$ cat src/rtl/mac_accum.sv
// Multiply-accumulate stage: registers 4x4 operand beats, multiplies them and sums each
// group of beats (closed by in_last) into one result word.
// Latency: a beat accepted at edge E0 is accumulated at E1; a last beat's result is valid from E1.
// Backpressure: non-last beats keep flowing while a result waits; a second last beat stalls in stage 1.
//
// Ports:
//   clk, rst_n                        - clock, synchronous active-low reset
//   in_valid/in_ready                 - operand beat handshake
//   in_a, in_b, in_last               - unsigned 4-bit operands, end-of-group flag
//   out_valid/out_ready               - result handshake
//   out_sum, out_count, out_ovf       - group sum (mod 2^ACC_W), saturating beat count, sticky carry-out

// 4x4 unsigned multiplier built as a carry-save (Wallace-style) tree.
// Latency: combinational.
// Backpressure: none.
module multiplier (
  input  logic [3:0] a,
  input  logic [3:0] b,
  output logic [7:0] p
);

  logic [7:0] r0, r1, r2, r3;
  logic [7:0] s1, c1, s2, c2;

  // Shifted partial-product rows.
  assign r0 = {4'b0000, a & {4{b[0]}}};
  assign r1 = {3'b000,  a & {4{b[1]}}, 1'b0};
  assign r2 = {2'b00,   a & {4{b[2]}}, 2'b00};
  assign r3 = {1'b0,    a & {4{b[3]}}, 3'b000};

  // Two levels of 3:2 compression, then one carry-propagate add. A carry shifted out of
  // bit 7 is harmless: the true product never exceeds 225, so the mod-256 sum is exact.
  assign s1 = r0 ^ r1 ^ r2;
  assign c1 = ((r0 & r1) | (r0 & r2) | (r1 & r2)) << 1;
  assign s2 = s1 ^ c1 ^ r3;
  assign c2 = ((s1 & c1) | (s1 & r3) | (c1 & r3)) << 1;
  assign p  = s2 + c2;

endmodule

module mac_accum #(
  parameter int ACC_W = 16,
  parameter int CNT_W = 4
) (
  input  logic             clk,
  input  logic             rst_n,
  input  logic             in_valid,
  output logic             in_ready,
  input  logic [3:0]       in_a,
  input  logic [3:0]       in_b,
  input  logic             in_last,
  output logic             out_valid,
  input  logic             out_ready,
  output logic [ACC_W-1:0] out_sum,
  output logic [CNT_W-1:0] out_count,
  output logic             out_ovf
);

  // Stage 1: operand register
  logic             s1_valid_q, s1_valid_d;
  logic [3:0]       s1_a_q, s1_a_d;
  logic [3:0]       s1_b_q, s1_b_d;
  logic             s1_last_q, s1_last_d;

  // Stage 2: running group state
  logic [ACC_W-1:0] acc_q, acc_d;
  logic [CNT_W-1:0] cnt_q, cnt_d;
  logic             ovf_q, ovf_d;

  // Output register
  logic             out_valid_q, out_valid_d;
  logic [ACC_W-1:0] out_sum_q, out_sum_d;
  logic [CNT_W-1:0] out_count_q, out_count_d;
  logic             out_ovf_q, out_ovf_d;

  logic [7:0]       prod;
  logic [ACC_W:0]   sum_ext;
  logic             carry;
  logic [CNT_W-1:0] cnt_inc;
  logic             s2_take;
  logic             in_take;
  logic             out_pop;

  multiplier u_mult (
    .a (s1_a_q),
    .b (s1_b_q),
    .p (prod)
  );

  // One extra bit on the adder exposes the carry out of the accumulator.
  assign sum_ext = {1'b0, acc_q} + (ACC_W+1)'(prod);
  assign carry   = sum_ext[ACC_W];
  assign cnt_inc = (cnt_q == {CNT_W{1'b1}}) ? cnt_q : cnt_q + CNT_W'(1);

  // Only a last beat needs the output register, so only it can stall stage 2.
  assign s2_take  = s1_valid_q && !(s1_last_q && out_valid_q && !out_ready);
  assign in_ready = !s1_valid_q || s2_take;
  assign in_take  = in_valid && in_ready;
  assign out_pop  = out_valid_q && out_ready;

  always_comb begin
    s1_valid_d  = s1_valid_q;
    s1_a_d      = s1_a_q;
    s1_b_d      = s1_b_q;
    s1_last_d   = s1_last_q;
    acc_d       = acc_q;
    cnt_d       = cnt_q;
    ovf_d       = ovf_q;
    out_valid_d = out_valid_q;
    out_sum_d   = out_sum_q;
    out_count_d = out_count_q;
    out_ovf_d   = out_ovf_q;

    if (in_take) begin
      s1_valid_d = 1'b1;
      s1_a_d     = in_a;
      s1_b_d     = in_b;
      s1_last_d  = in_last;
    end else if (s2_take) begin
      s1_valid_d = 1'b0;
    end

    if (out_pop) begin
      out_valid_d = 1'b0;
    end

    if (s2_take) begin
      if (s1_last_q) begin
        // Close the group; a load on the same edge as a pop overrides the clear.
        out_valid_d = 1'b1;
        out_sum_d   = sum_ext[ACC_W-1:0];
        out_count_d = cnt_inc;
        out_ovf_d   = ovf_q | carry;
        acc_d       = '0;
        cnt_d       = '0;
        ovf_d       = 1'b0;
      end else begin
        acc_d = sum_ext[ACC_W-1:0];
        cnt_d = cnt_inc;
        ovf_d = ovf_q | carry;
      end
    end
  end

  always_ff @(posedge clk) begin
    if (!rst_n) begin
      s1_valid_q  <= 1'b0;
      s1_a_q      <= '0;
      s1_b_q      <= '0;
      s1_last_q   <= 1'b0;
      acc_q       <= '0;
      cnt_q       <= '0;
      ovf_q       <= 1'b0;
      out_valid_q <= 1'b0;
      out_sum_q   <= '0;
      out_count_q <= '0;
      out_ovf_q   <= 1'b0;
    end else begin
      s1_valid_q  <= s1_valid_d;
      s1_a_q      <= s1_a_d;
      s1_b_q      <= s1_b_d;
      s1_last_q   <= s1_last_d;
      acc_q       <= acc_d;
      cnt_q       <= cnt_d;
      ovf_q       <= ovf_d;
      out_valid_q <= out_valid_d;
      out_sum_q   <= out_sum_d;
      out_count_q <= out_count_d;
      out_ovf_q   <= out_ovf_d;
    end
  end

  assign out_valid = out_valid_q;
  assign out_sum   = out_sum_q;
  assign out_count = out_count_q;
  assign out_ovf   = out_ovf_q;

endmodule
$ cat config.mk
export PLATFORM = ihp-sg13g2
export DESIGN_NAME = mac_accum
export DESIGN_NICKNAME = d
export VERILOG_FILES = /design/src/rtl/mac_accum.sv
export SDC_FILE = /design/constraint.sdc
export NUM_CORES = 1
export LEC_CHECK = 0
export ABC_AREA = 1
export BUFFER_PORTS_ARGS = -buffer_cell sg13g2_buf_2
export CAP_MARGIN = 0
export CORE_UTILIZATION = 30
export DETAILED_ROUTE_END_ITERATION = 12
export PLACE_DENSITY = 0.43
export SYNTH_ARGS = -nofsm -noshare
export SYNTH_HDL_FRONTEND = slang
export SYNTH_SLANG_ARGS = --single-unit
$ cat constraint.sdc
create_clock -name clk -period 3.8 [get_ports clk]
set_input_delay 0.57 -clock clk [delete_from_list [all_inputs] [get_ports clk]]
set_output_delay 0.57 -clock clk [all_outputs]
set_load 0.01 [all_outputs]
# Word level (Yosys, flattened, before mapping)
# Cells that the tools add are included.
dict set report totals {
  register_bits 53
  in_bits 13
  output_inout_bits 23
  word_cells 54
}
dict set report op_classes {
  add_sub_neg 3
  eq_ne 1
  mux 9
  bitwise_logic 19
  reduce_logical 11
}
# op n
set op_table {}
lappend op_table {{$and 7x7->7} 3}
lappend op_table {{$or 7x7->7} 3}
lappend op_table {{$add 16x8->17} 1}
lappend op_table {{$and 4x4->4} 4}
lappend op_table {{$mux 16} 1}
lappend op_table {{$add 8x8->8} 1}
lappend op_table {{$mux 4} 2}
lappend op_table {{$xor 8x7->8} 1}
lappend op_table {{$xor 8x8->8} 1}
lappend op_table {{$or 7x6->7} 1}
lappend op_table {{$and 4x6->6} 1}
lappend op_table {{$and 5x6->6} 1}
lappend op_table {{$mux 1} 6}
lappend op_table {{$xor 5x6->6} 1}
lappend op_table {{$and 4x5->5} 1}
lappend op_table {{$logic_and 1x1->1} 5}
lappend op_table {{$xor 4x5->5} 1}
lappend op_table {{$add 4x1->4 const B} 1}
lappend op_table {{$eq 4x4->1 const B} 1}
lappend op_table {{$logic_not 1->1} 3}
lappend op_table {{$reduce_and 2->1} 1}
lappend op_table {{$reduce_bool 2->1} 1}
lappend op_table {{$logic_or 1x1->1} 1}
lappend op_table {{$or 1x1->1} 1}

# Longest topological paths before layout
# Gate-level depths: netlist (run 1).
dict set report logic_depth {
  ltp_word 11
  depth_mapped 25
  ltp_nobuf 25
}

# Hierarchy
# Synthesis (run 1) repeated with hierarchy kept, for this count alone.
dict set report hier_totals {
  hier_cells 392
  hier_area_um2 5448.5
}
# mod n_inst cells_per_inst area_per_inst_um2 seq_area_each_um2
set modules_own_cells {}
lappend modules_own_cells {mac_accum 1 303 4650.2 2596.4}
lappend modules_own_cells {multiplier 1 89 798.3 0.0}

# Worst setup path before layout (run 1)
# Ideal clock, no wire load.
dict set report synth_path {
  kind {reg2reg}
  start {reg s1_b_q[1]}
  end {reg acc_q[15]}
  setup_ns 0.126
  t_arrival_ns 1.734
  t_required_ns 3.674
  path_slack_ns 1.940
  path_stages_with_launch 22
  n_path_buf 0
  synth_period_minus_slack_ns 1.860
  path_cell_list {dfrbpq_1 > nand2_2 > inv_2 > nand2_2 > nand3_1 > nand3_1 > inv_2 > nand3_1 > inv_2 > a21oi_2 > xnor2_1 > nor2_1 > a21oi_2 > nand2_2 > nand3_1 > nand2_2 > nand3_1 > nor2b_2 > nand2_1 > nand2_2 > nand3_1 > a21oi_1}
}
dict set report synth_via {
  elab_chain_len 10
  elab_cells_between_ends 17
  classes_between {2 x add/sub; 1 x mux; 14 x bitwise}
}
# element line
set synth_lines {}
lappend synth_lines {{start: declaration} 62} ;# logic [3:0] s1_b_q, s1_b_d;
lappend synth_lines {{start signal: assignment} 149} ;# s1_b_q <= '0;
lappend synth_lines {{start signal: assignment} 161} ;# s1_b_q <= s1_b_d;
lappend synth_lines {{$and 4x4->4 *} 27} ;# assign r1 = {3'b000, a & {4{b[1]}}, 1'b0};
lappend synth_lines {{$and 4x5->5} 34} ;# assign c1 = ((r0 & r1) | (r0 & r2) | (r1 & r2)) << 1;
lappend synth_lines {{$or 7x7->7} 34}
lappend synth_lines {{$or 7x6->7} 34}
lappend synth_lines {{$and 7x7->7} 36} ;# assign c2 = ((s1 & c1) | (s1 & r3) | (c1 & r3)) << 1;
lappend synth_lines {{$or 7x7->7 (2 in a row)} 36}
lappend synth_lines {{$add 8x8->8 *} 37} ;# assign p = s2 + c2;
lappend synth_lines {{$add 16x8->17 *} 91} ;# assign sum_ext = {1'b0, acc_q} + (ACC_W+1)'(prod);
lappend synth_lines {{$mux 16 *} 128} ;# if (s1_last_q) begin
lappend synth_lines {{end signal: assignment} 151} ;# acc_q <= '0;
lappend synth_lines {{end signal: assignment} 163} ;# acc_q <= acc_d;
lappend synth_lines {{end: declaration} 66} ;# logic [ACC_W-1:0] acc_q, acc_d;
# Every way passes the cells marked *; elsewhere a longest branch is shown, timed or not.
# A chain may end at the register's enable or synchronous reset.

# Final worst setup path (run 1)
dict set report layout_path {
  start {reg s1_b_q[1]}
  end {reg out_ovf_q (netlist: out_ovf)}
}
dict set report layout_via {
  elab_chain_len 10
  elab_cells_between_ends 17
  classes_between {2 x add/sub; 15 x bitwise}
}
# element line
set layout_lines {}
lappend layout_lines {{$and 4x4->4 *} 27}
lappend layout_lines {{$and 4x5->5} 34}
lappend layout_lines {{$or 7x7->7} 34}
lappend layout_lines {{$or 7x6->7} 34}
lappend layout_lines {{$and 7x7->7} 36}
lappend layout_lines {{$or 7x7->7 (2 in a row)} 36}
lappend layout_lines {{$add 8x8->8 *} 37}
lappend layout_lines {{$add 16x8->17 *} 91}
lappend layout_lines {{$or 1x1->1 *} 133} ;# out_ovf_d = ovf_q | carry;
lappend layout_lines {{end signal: assignment} 169} ;# out_ovf_q <= out_ovf_d;
lappend layout_lines {{end: declaration} 74} ;# logic out_ovf_q, out_ovf_d;
# Marks and branches as above.

==> results.cfg, run 1 <==
[run_status]
outcome = finished clean

[yosys]
synth_cell_types = 23
ys_warn_count = 1
ys_seq_area_share_pct = 47.1
synthDominantCellAreaShare_pct = 47.1
yosys-top-cells-count = nand2_1 (112), inv_1 (56), dfrbpq_1 (53)
synth.most_common_cell = nand2_1
syn_area_per_cell_um2 = 13.6
syn_area_um2 = 5510
ys_ff_latch = 53
synthTopCellsByArea = dfrbpq_1 (47%), nand2_1 (15%), o21ai_1 (6.3%), inv_1 (5.5%), a21oi_1 (4.9%)
syn_inst = 406
ys.flop_type = dfrbpq_1
synth_area_leader_cell = dfrbpq_1

[drt]
drtAntennaViolNets = 0
wl_per_cell_um = 18.2
drt-initial-drc-count = 75
finalWirelength_um = 9300
wl_metal2_um = 4890
vias = 2548
metal3_length_um = 4330
drcViolationCount = 0
top_layer = Metal4
dr.pass1.iters = 4
viasPerCell = 5.00
wl_metal4_um = 86

[setup_path]
cp.arrival_ns = 2.28
path_buf_inv = 3
crit_family = simple AND/OR/NAND/NOR gates
r2r-start = s1_b_q[1]
path_max_fanout = 5
worst_r2r_path_depth = 21
critical_path_class = flip-flop to flip-flop
path_common_cell = nand3_1
path_cells = nand2_2 > inv_2 > nand2_2 > nand3_1 > nand3_1 > inv_2 > nand3_1 > inv_2 > a21oi_2 > xnor2_1 > nor2_1 > a21oi_2 > nand2_2 > nand3_1 > nand2_2 > nand3_1 > nor2b_2 > nand3_1 > nand2b_2 > nand2_1 > o21ai_1
required_ns = 3.90
r2r_slack_ns = 1.63
worstReg2RegEnd = out_ovf
worstSetupStartpointType = flip-flop
cp_slowest_cell = dfrbpq_1
cp_slowest_stage_delay_ns = 0.24
endpoint_kind = flip-flop

[sta]
worst_slack_ns = 1.63
slew_headroom_pct = 86.3
hold_viol = 0
finalSetupViolations = 0
finalClockSkew_ns = 0.00817
final-max-slew-violation-count = 0
period_share_pct = 57.2
worst_slew_pin_slew_ns = 0.344
fmax_mhz = 460
drv_fanout = 0
period_minus_slack_ns = 2.17
rsz0062_at_grt = no
fin_tns_setup_ns = 0

[hold_path]
hold_end = out_sum[5]
hold_class = flip-flop to flip-flop
min_from = out_sum[5]
hold_depth = 2

[grt]
antenna_found_initial = 0
grt_usage_pct = 4.66
grt_pass1_wl_um = 15600
grt_overflow = 0
grt_max_degree = 9
grt_pass1_vias = 2663

[power]
sw_frac_of_total_pct = 16.9
switching_power_mw = 0.178
power.leakage_nw = 724
peakVddDrop_mv = 1.43
total_power_mw = 1.06
clock_power_share_pct = 20.6
pwr-share-seq_pct = 73.1
pwr-share-comb_pct = 6.4
power_density_nw_per_um2 = 165
power.internal_mw = 0.876

[placement]
hpwl_um = 7390
io_buffers = 35
gp_congestion = 0.478
pre_cts_slack_ns = 1.58

[clock_network]
cts_tree = built
clock-sinks = 53
cts_buffer_depth = 2
cts-buffers-inserted = 9
clkTransAtPathRegs_ns = 0.05
cts_resized = 0
htreeDepth = 3
root_buffer = buf_4
cts_hold_buf = 0
cts_setup_buffers = 0
clock_latency_ns = 0.24

[floorplanning]
core_um2 = 17800
rows = 35
tap_cells = 0
die_w_um = 171
start_util_pct = 30.9
die_y_um = 171
die_area_um2 = 29100
io_pins = 36

[layout]
area_growth_syn_to_layout_pct = 15.9
design.final.nets = 522
antenna_cells = 0
drive_above_1_share_pct = 14.1

[flow_run]
cap_violations = 0
## area by class of cell
| type | count | area, um2 |
|---|---|---|
| Fill cell | 1236 | 11500 |
| Inverter | 61 | 341 |
| Clock buffer | 9 | 131 |
| Sequential cell | 53 | 2600 |
| Clock inverter | 3 | 16.3 |
| Multi-Input combinational cell | 280 | 2490 |
| Tie cell | 53 | 385 |
| Timing Repair Buffer | 51 | 434 |
## per-layer routing
metal | global-route usage (%) | vias up
Metal1 | - | 1460
Metal2 | 11.0 | 1074
Metal3 | 7.89 | 14
Metal4 | 0 | 0
Metal5 | 0 | -
## worst register-to-register path, stage by stage (launching register included)
cell and delay [ns]:
dfrbpq_1 0.24, nand2_2 0.10, inv_2 0.04, nand2_2 0.07, nand3_1 0.07, nand3_1 0.15
inv_2 0.05, nand3_1 0.14, inv_2 0.06, a21oi_2 0.06, xnor2_1 0.11, nor2_1 0.11
a21oi_2 0.06, nand2_2 0.04, nand3_1 0.08, nand2_2 0.06, nand3_1 0.13, nor2b_2 0.14
nand3_1 0.17, nand2b_2 0.06, nand2_1 0.05, o21ai_1 0.05
## worst max-delay path by stage
stage | from | to | slack, ns | depth (start not counted)
after detailed placement | s1_b_q[1] | out_ovf | 1.58 | 21
final | s1_b_q[1] | out_ovf | 1.63 | 21
after global placement | s1_b_q[1] | out_ovf | 1.59 | 21
after floorplan | s1_b_q[1] | acc_q[15] | 1.94 | 21
after CTS | s1_b_q[1] | out_ovf | 1.57 | 21
after global routing | s1_b_q[2] | out_ovf | 1.28 | 21
## metrics by stage
stage	utilization, %	instances	cell area (um2)	hold WS (ns)
6_report	35.8	510	6390	0.300
5_1_grt	35.8	510	6390	0.318
4_1_cts	35.8	510	6390	0.307
3_5_place_dp	35.0	498	6240	0.291
3_3_place_gp	35.0	498	6240	0.289
2_1_floorplan	-	458	5890	0.279
## power groups by stage
stage / registers [mW] / logic (mW) / clock network [mW]
6_report: 0.771 / 0.0672 / 0.217
5_1_grt: 0.770 / 0.0785 / 0.255
4_1_cts: 0.770 / 0.0679 / 0.234
3_5_place_dp: 0.783 / 0.0676 / 0
3_3_place_gp: 0.783 / 0.0670 / 0
2_1_floorplan: 0.781 / 0.0488 / 0
## cell families after synthesis
group           Yosys count  synth area share (%)
other cells               1                 0.132
simple gates            187                  27.5
flops                    53                  47.1
xor+xnor                 20                  5.27
compound gates           73                  12.3
buf+inv                  72                  7.64
## cells in the final DEF, fill, tap and decap left out, types with 15 or more instances in the layout
master and instances:
a21oi_1 30, buf_1 16, buf_2 35, dfrbpq_1 53, inv_1 59, nand2_1 112
nand2_2 17, nand3_1 23, nor2_1 16, o21ai_1 38, tiehi 53, xnor2_1 15
## flip-flops by register name (all words and copies together), names as in the netlist
| name | flops |
|---|---|
| acc_q | 16 |
| out_sum | 16 |
| cnt_q | 4 |
| out_count | 4 |
| s1_a_q | 4 |
| s1_b_q | 4 |
| out_ovf | 1 |
| out_valid | 1 |
| ovf_q | 1 |
| s1_last_q | 1 |
| s1_valid_q | 1 |
(Power assumes the default switching activity.)
==> run 2: changes to the inputs <==
PLACE_DENSITY = 0.44   (was 0.43)
clock period = 1.8 ns   (was 3.8 ns; I/O delays follow)
==> results.cfg, run 2 (synthesized netlist as in run 1, its figures left out) <==
[sta]
fin_tns_setup_ns = -3.80
final-max-slew-violation-count = 0
worst_slack_ns = -0.269
worst_slew_pin_slew_ns = 0.194
finalSetupViolations = 21
drv_fanout = 0
period_minus_slack_ns = 2.07
rsz0062_at_grt = yes
hold_viol = 0
fmax_mhz = 483
period_share_pct = 115
slew_headroom_pct = 92.3
finalClockSkew_ns = 0.00731

[clock_network]
clock_latency_ns = 0.23
clock-sinks = 53
cts-buffers-inserted = 9
clkTransAtPathRegs_ns = 0.05
htreeDepth = 3
cts_tree = built
cts_hold_buf = 0
root_buffer = buf_4
cts_buffer_depth = 2

[power]
power_density_nw_per_um2 = 326
peakVddDrop_mv = 3.59
total_power_mw = 2.28
power.leakage_nw = 696

[drt]
wl_metal2_um = 5260
metal3_length_um = 4320
finalWirelength_um = 9730
top_layer = Metal4
drt-initial-drc-count = 70
wl_per_cell_um = 16.7
dr.pass1.iters = 4
vias = 2705
drtAntennaViolNets = 0
wl_metal4_um = 149
drcViolationCount = 0
viasPerCell = 4.66

[setup_path]
worstSetupStartpointType = flip-flop
r2r-start = s1_a_q[1]
critical_path_class = flip-flop to flip-flop
worst_r2r_path_depth = 24
worstReg2RegEnd = acc_q[11]
endpoint_kind = flip-flop
cp.arrival_ns = 2.18
r2r_slack_ns = -0.27
required_ns = 1.91
path_max_fanout = 5

[hold_path]
hold_end = s1_last_q
hold_class = primary input to flip-flop
min_from = in_last
hold_depth = 3

[layout]
area_growth_syn_to_layout_pct = 27.0
final-seq-area_um2 = 2610
n_fill_cell = 1192
multi_input_area_um2 = 2540
antenna_cells = 0
design.final.nets = 589
drive_above_1_share_pct = 17.4
post-route-util_pct = 39.2
layout_commonest_cell = nand2_1
final_cell_mix = nand2_1 (99), buf_1 (80), inv_1 (59)

[flow_run]
cap_violations = 0

[grt]
grt_max_degree = 9
antenna_found_initial = 0
grt_pass1_vias = 2876
grt_pass1_wl_um = 16600
grt_overflow = 0
grt_usage_pct = 4.94

[floorplanning]
io_pins = 36
core_um2 = 17800
start_util_pct = 30.9
die_area_um2 = 29100
rows = 35
die_w_um = 171
die_y_um = 171
tap_cells = 0

[placement]
pre_cts_slack_ns = -0.270
io_buffers = 35
hpwl_um = 7710
gp_congestion = 0.483

[run_status]
violations = negative setup slack
outcome = finished with violations
## run 2: cell types whose count changed in the layout (fill, tap and decap cells not counted), moves of 5 or more
cell | before | now
buf_1 | 16 | 80
dfrbpq_1 | 53 | 47
buf_2 | 35 | 40
nand2_2 | 17 | 30
nand2_1 | 112 | 99
dfrbpq_2 | 0 | 6
## run 2: worst max-delay path by stage
stage / from / to / slack (ns) / depth (start not counted)
after floorplan: s1_a_q[2] / out_ovf / -0.04 / 20
after global placement: s1_a_q[1] / out_sum[15] / -0.23 / 22
after detailed placement: s1_a_q[1] / out_sum[15] / -0.27 / 22
after CTS: s1_a_q[1] / out_sum[15] / -0.26 / 22
after global routing: s1_a_q[1] / acc_q[13] / -0.52 / 21
final: s1_a_q[1] / acc_q[11] / -0.27 / 24
## run 2: area by class of cell
cell class                      instances  share of cell area [%]
Clock buffer                           13                    2.28
Clock inverter                          3                   0.233
Inverter                               61                    4.88
Multi-Input combinational cell        280                    36.4
Sequential cell                        53                    37.3
Tie cell                               53                    5.50
Timing Repair Buffer                  118                    13.5
## run 2: through the flow
stage | hold slack, ns | cell area [um2] | cells
CTS | 0.190 | 6960 | 580
finish | 0.213 | 7000 | 581
global route | 0.195 | 7000 | 581
floorplan | 0.279 | 5930 | 458
global placement | 0.287 | 6690 | 551
detailed placement | 0.288 | 6690 | 551
## run 2: metal layers
layer / track usage (%) / vias up
Metal4: 0 / 0
Metal1: - / 1597
Metal3: 8.14 / 19
Metal2: 12.0 / 1089
Metal5: 0 / -
## run 2: critical path, stage by stage (launching register included)
cell      delay, ns
dfrbpq_2       0.23
nand2_2        0.07
inv_2          0.05
nand2_2        0.07
nand3_1        0.06
nand3_1        0.15
inv_2          0.06
nand3_1        0.12
inv_2          0.06
a21oi_2        0.06
xnor2_1        0.13
nor2_2         0.08
a21oi_2        0.05
nand2_2        0.04
nand3_1        0.08
nand2_2        0.04
buf_1          0.07
buf_2          0.07
nand2_2        0.05
nor2b_2        0.06
buf_1          0.08
a21oi_1        0.05
nor2b_1        0.09
nand2_1        0.06
a21oi_1        0.07
## run 2: report_power, final
group          internal [mW]  switching [mW]  total [mW]
registers               1.62          0.0147        1.63
clock network          0.215           0.267       0.482
logic                 0.0658           0.104       0.170
total                   1.90           0.386        2.28
## run 2: what timing repair did
action / in CTS / in global routing
setup endpoints to repair: 19 / 24
gates resized for setup: 1 / 10
setup buffers: 14 / 5
pin swaps: 5 / 6
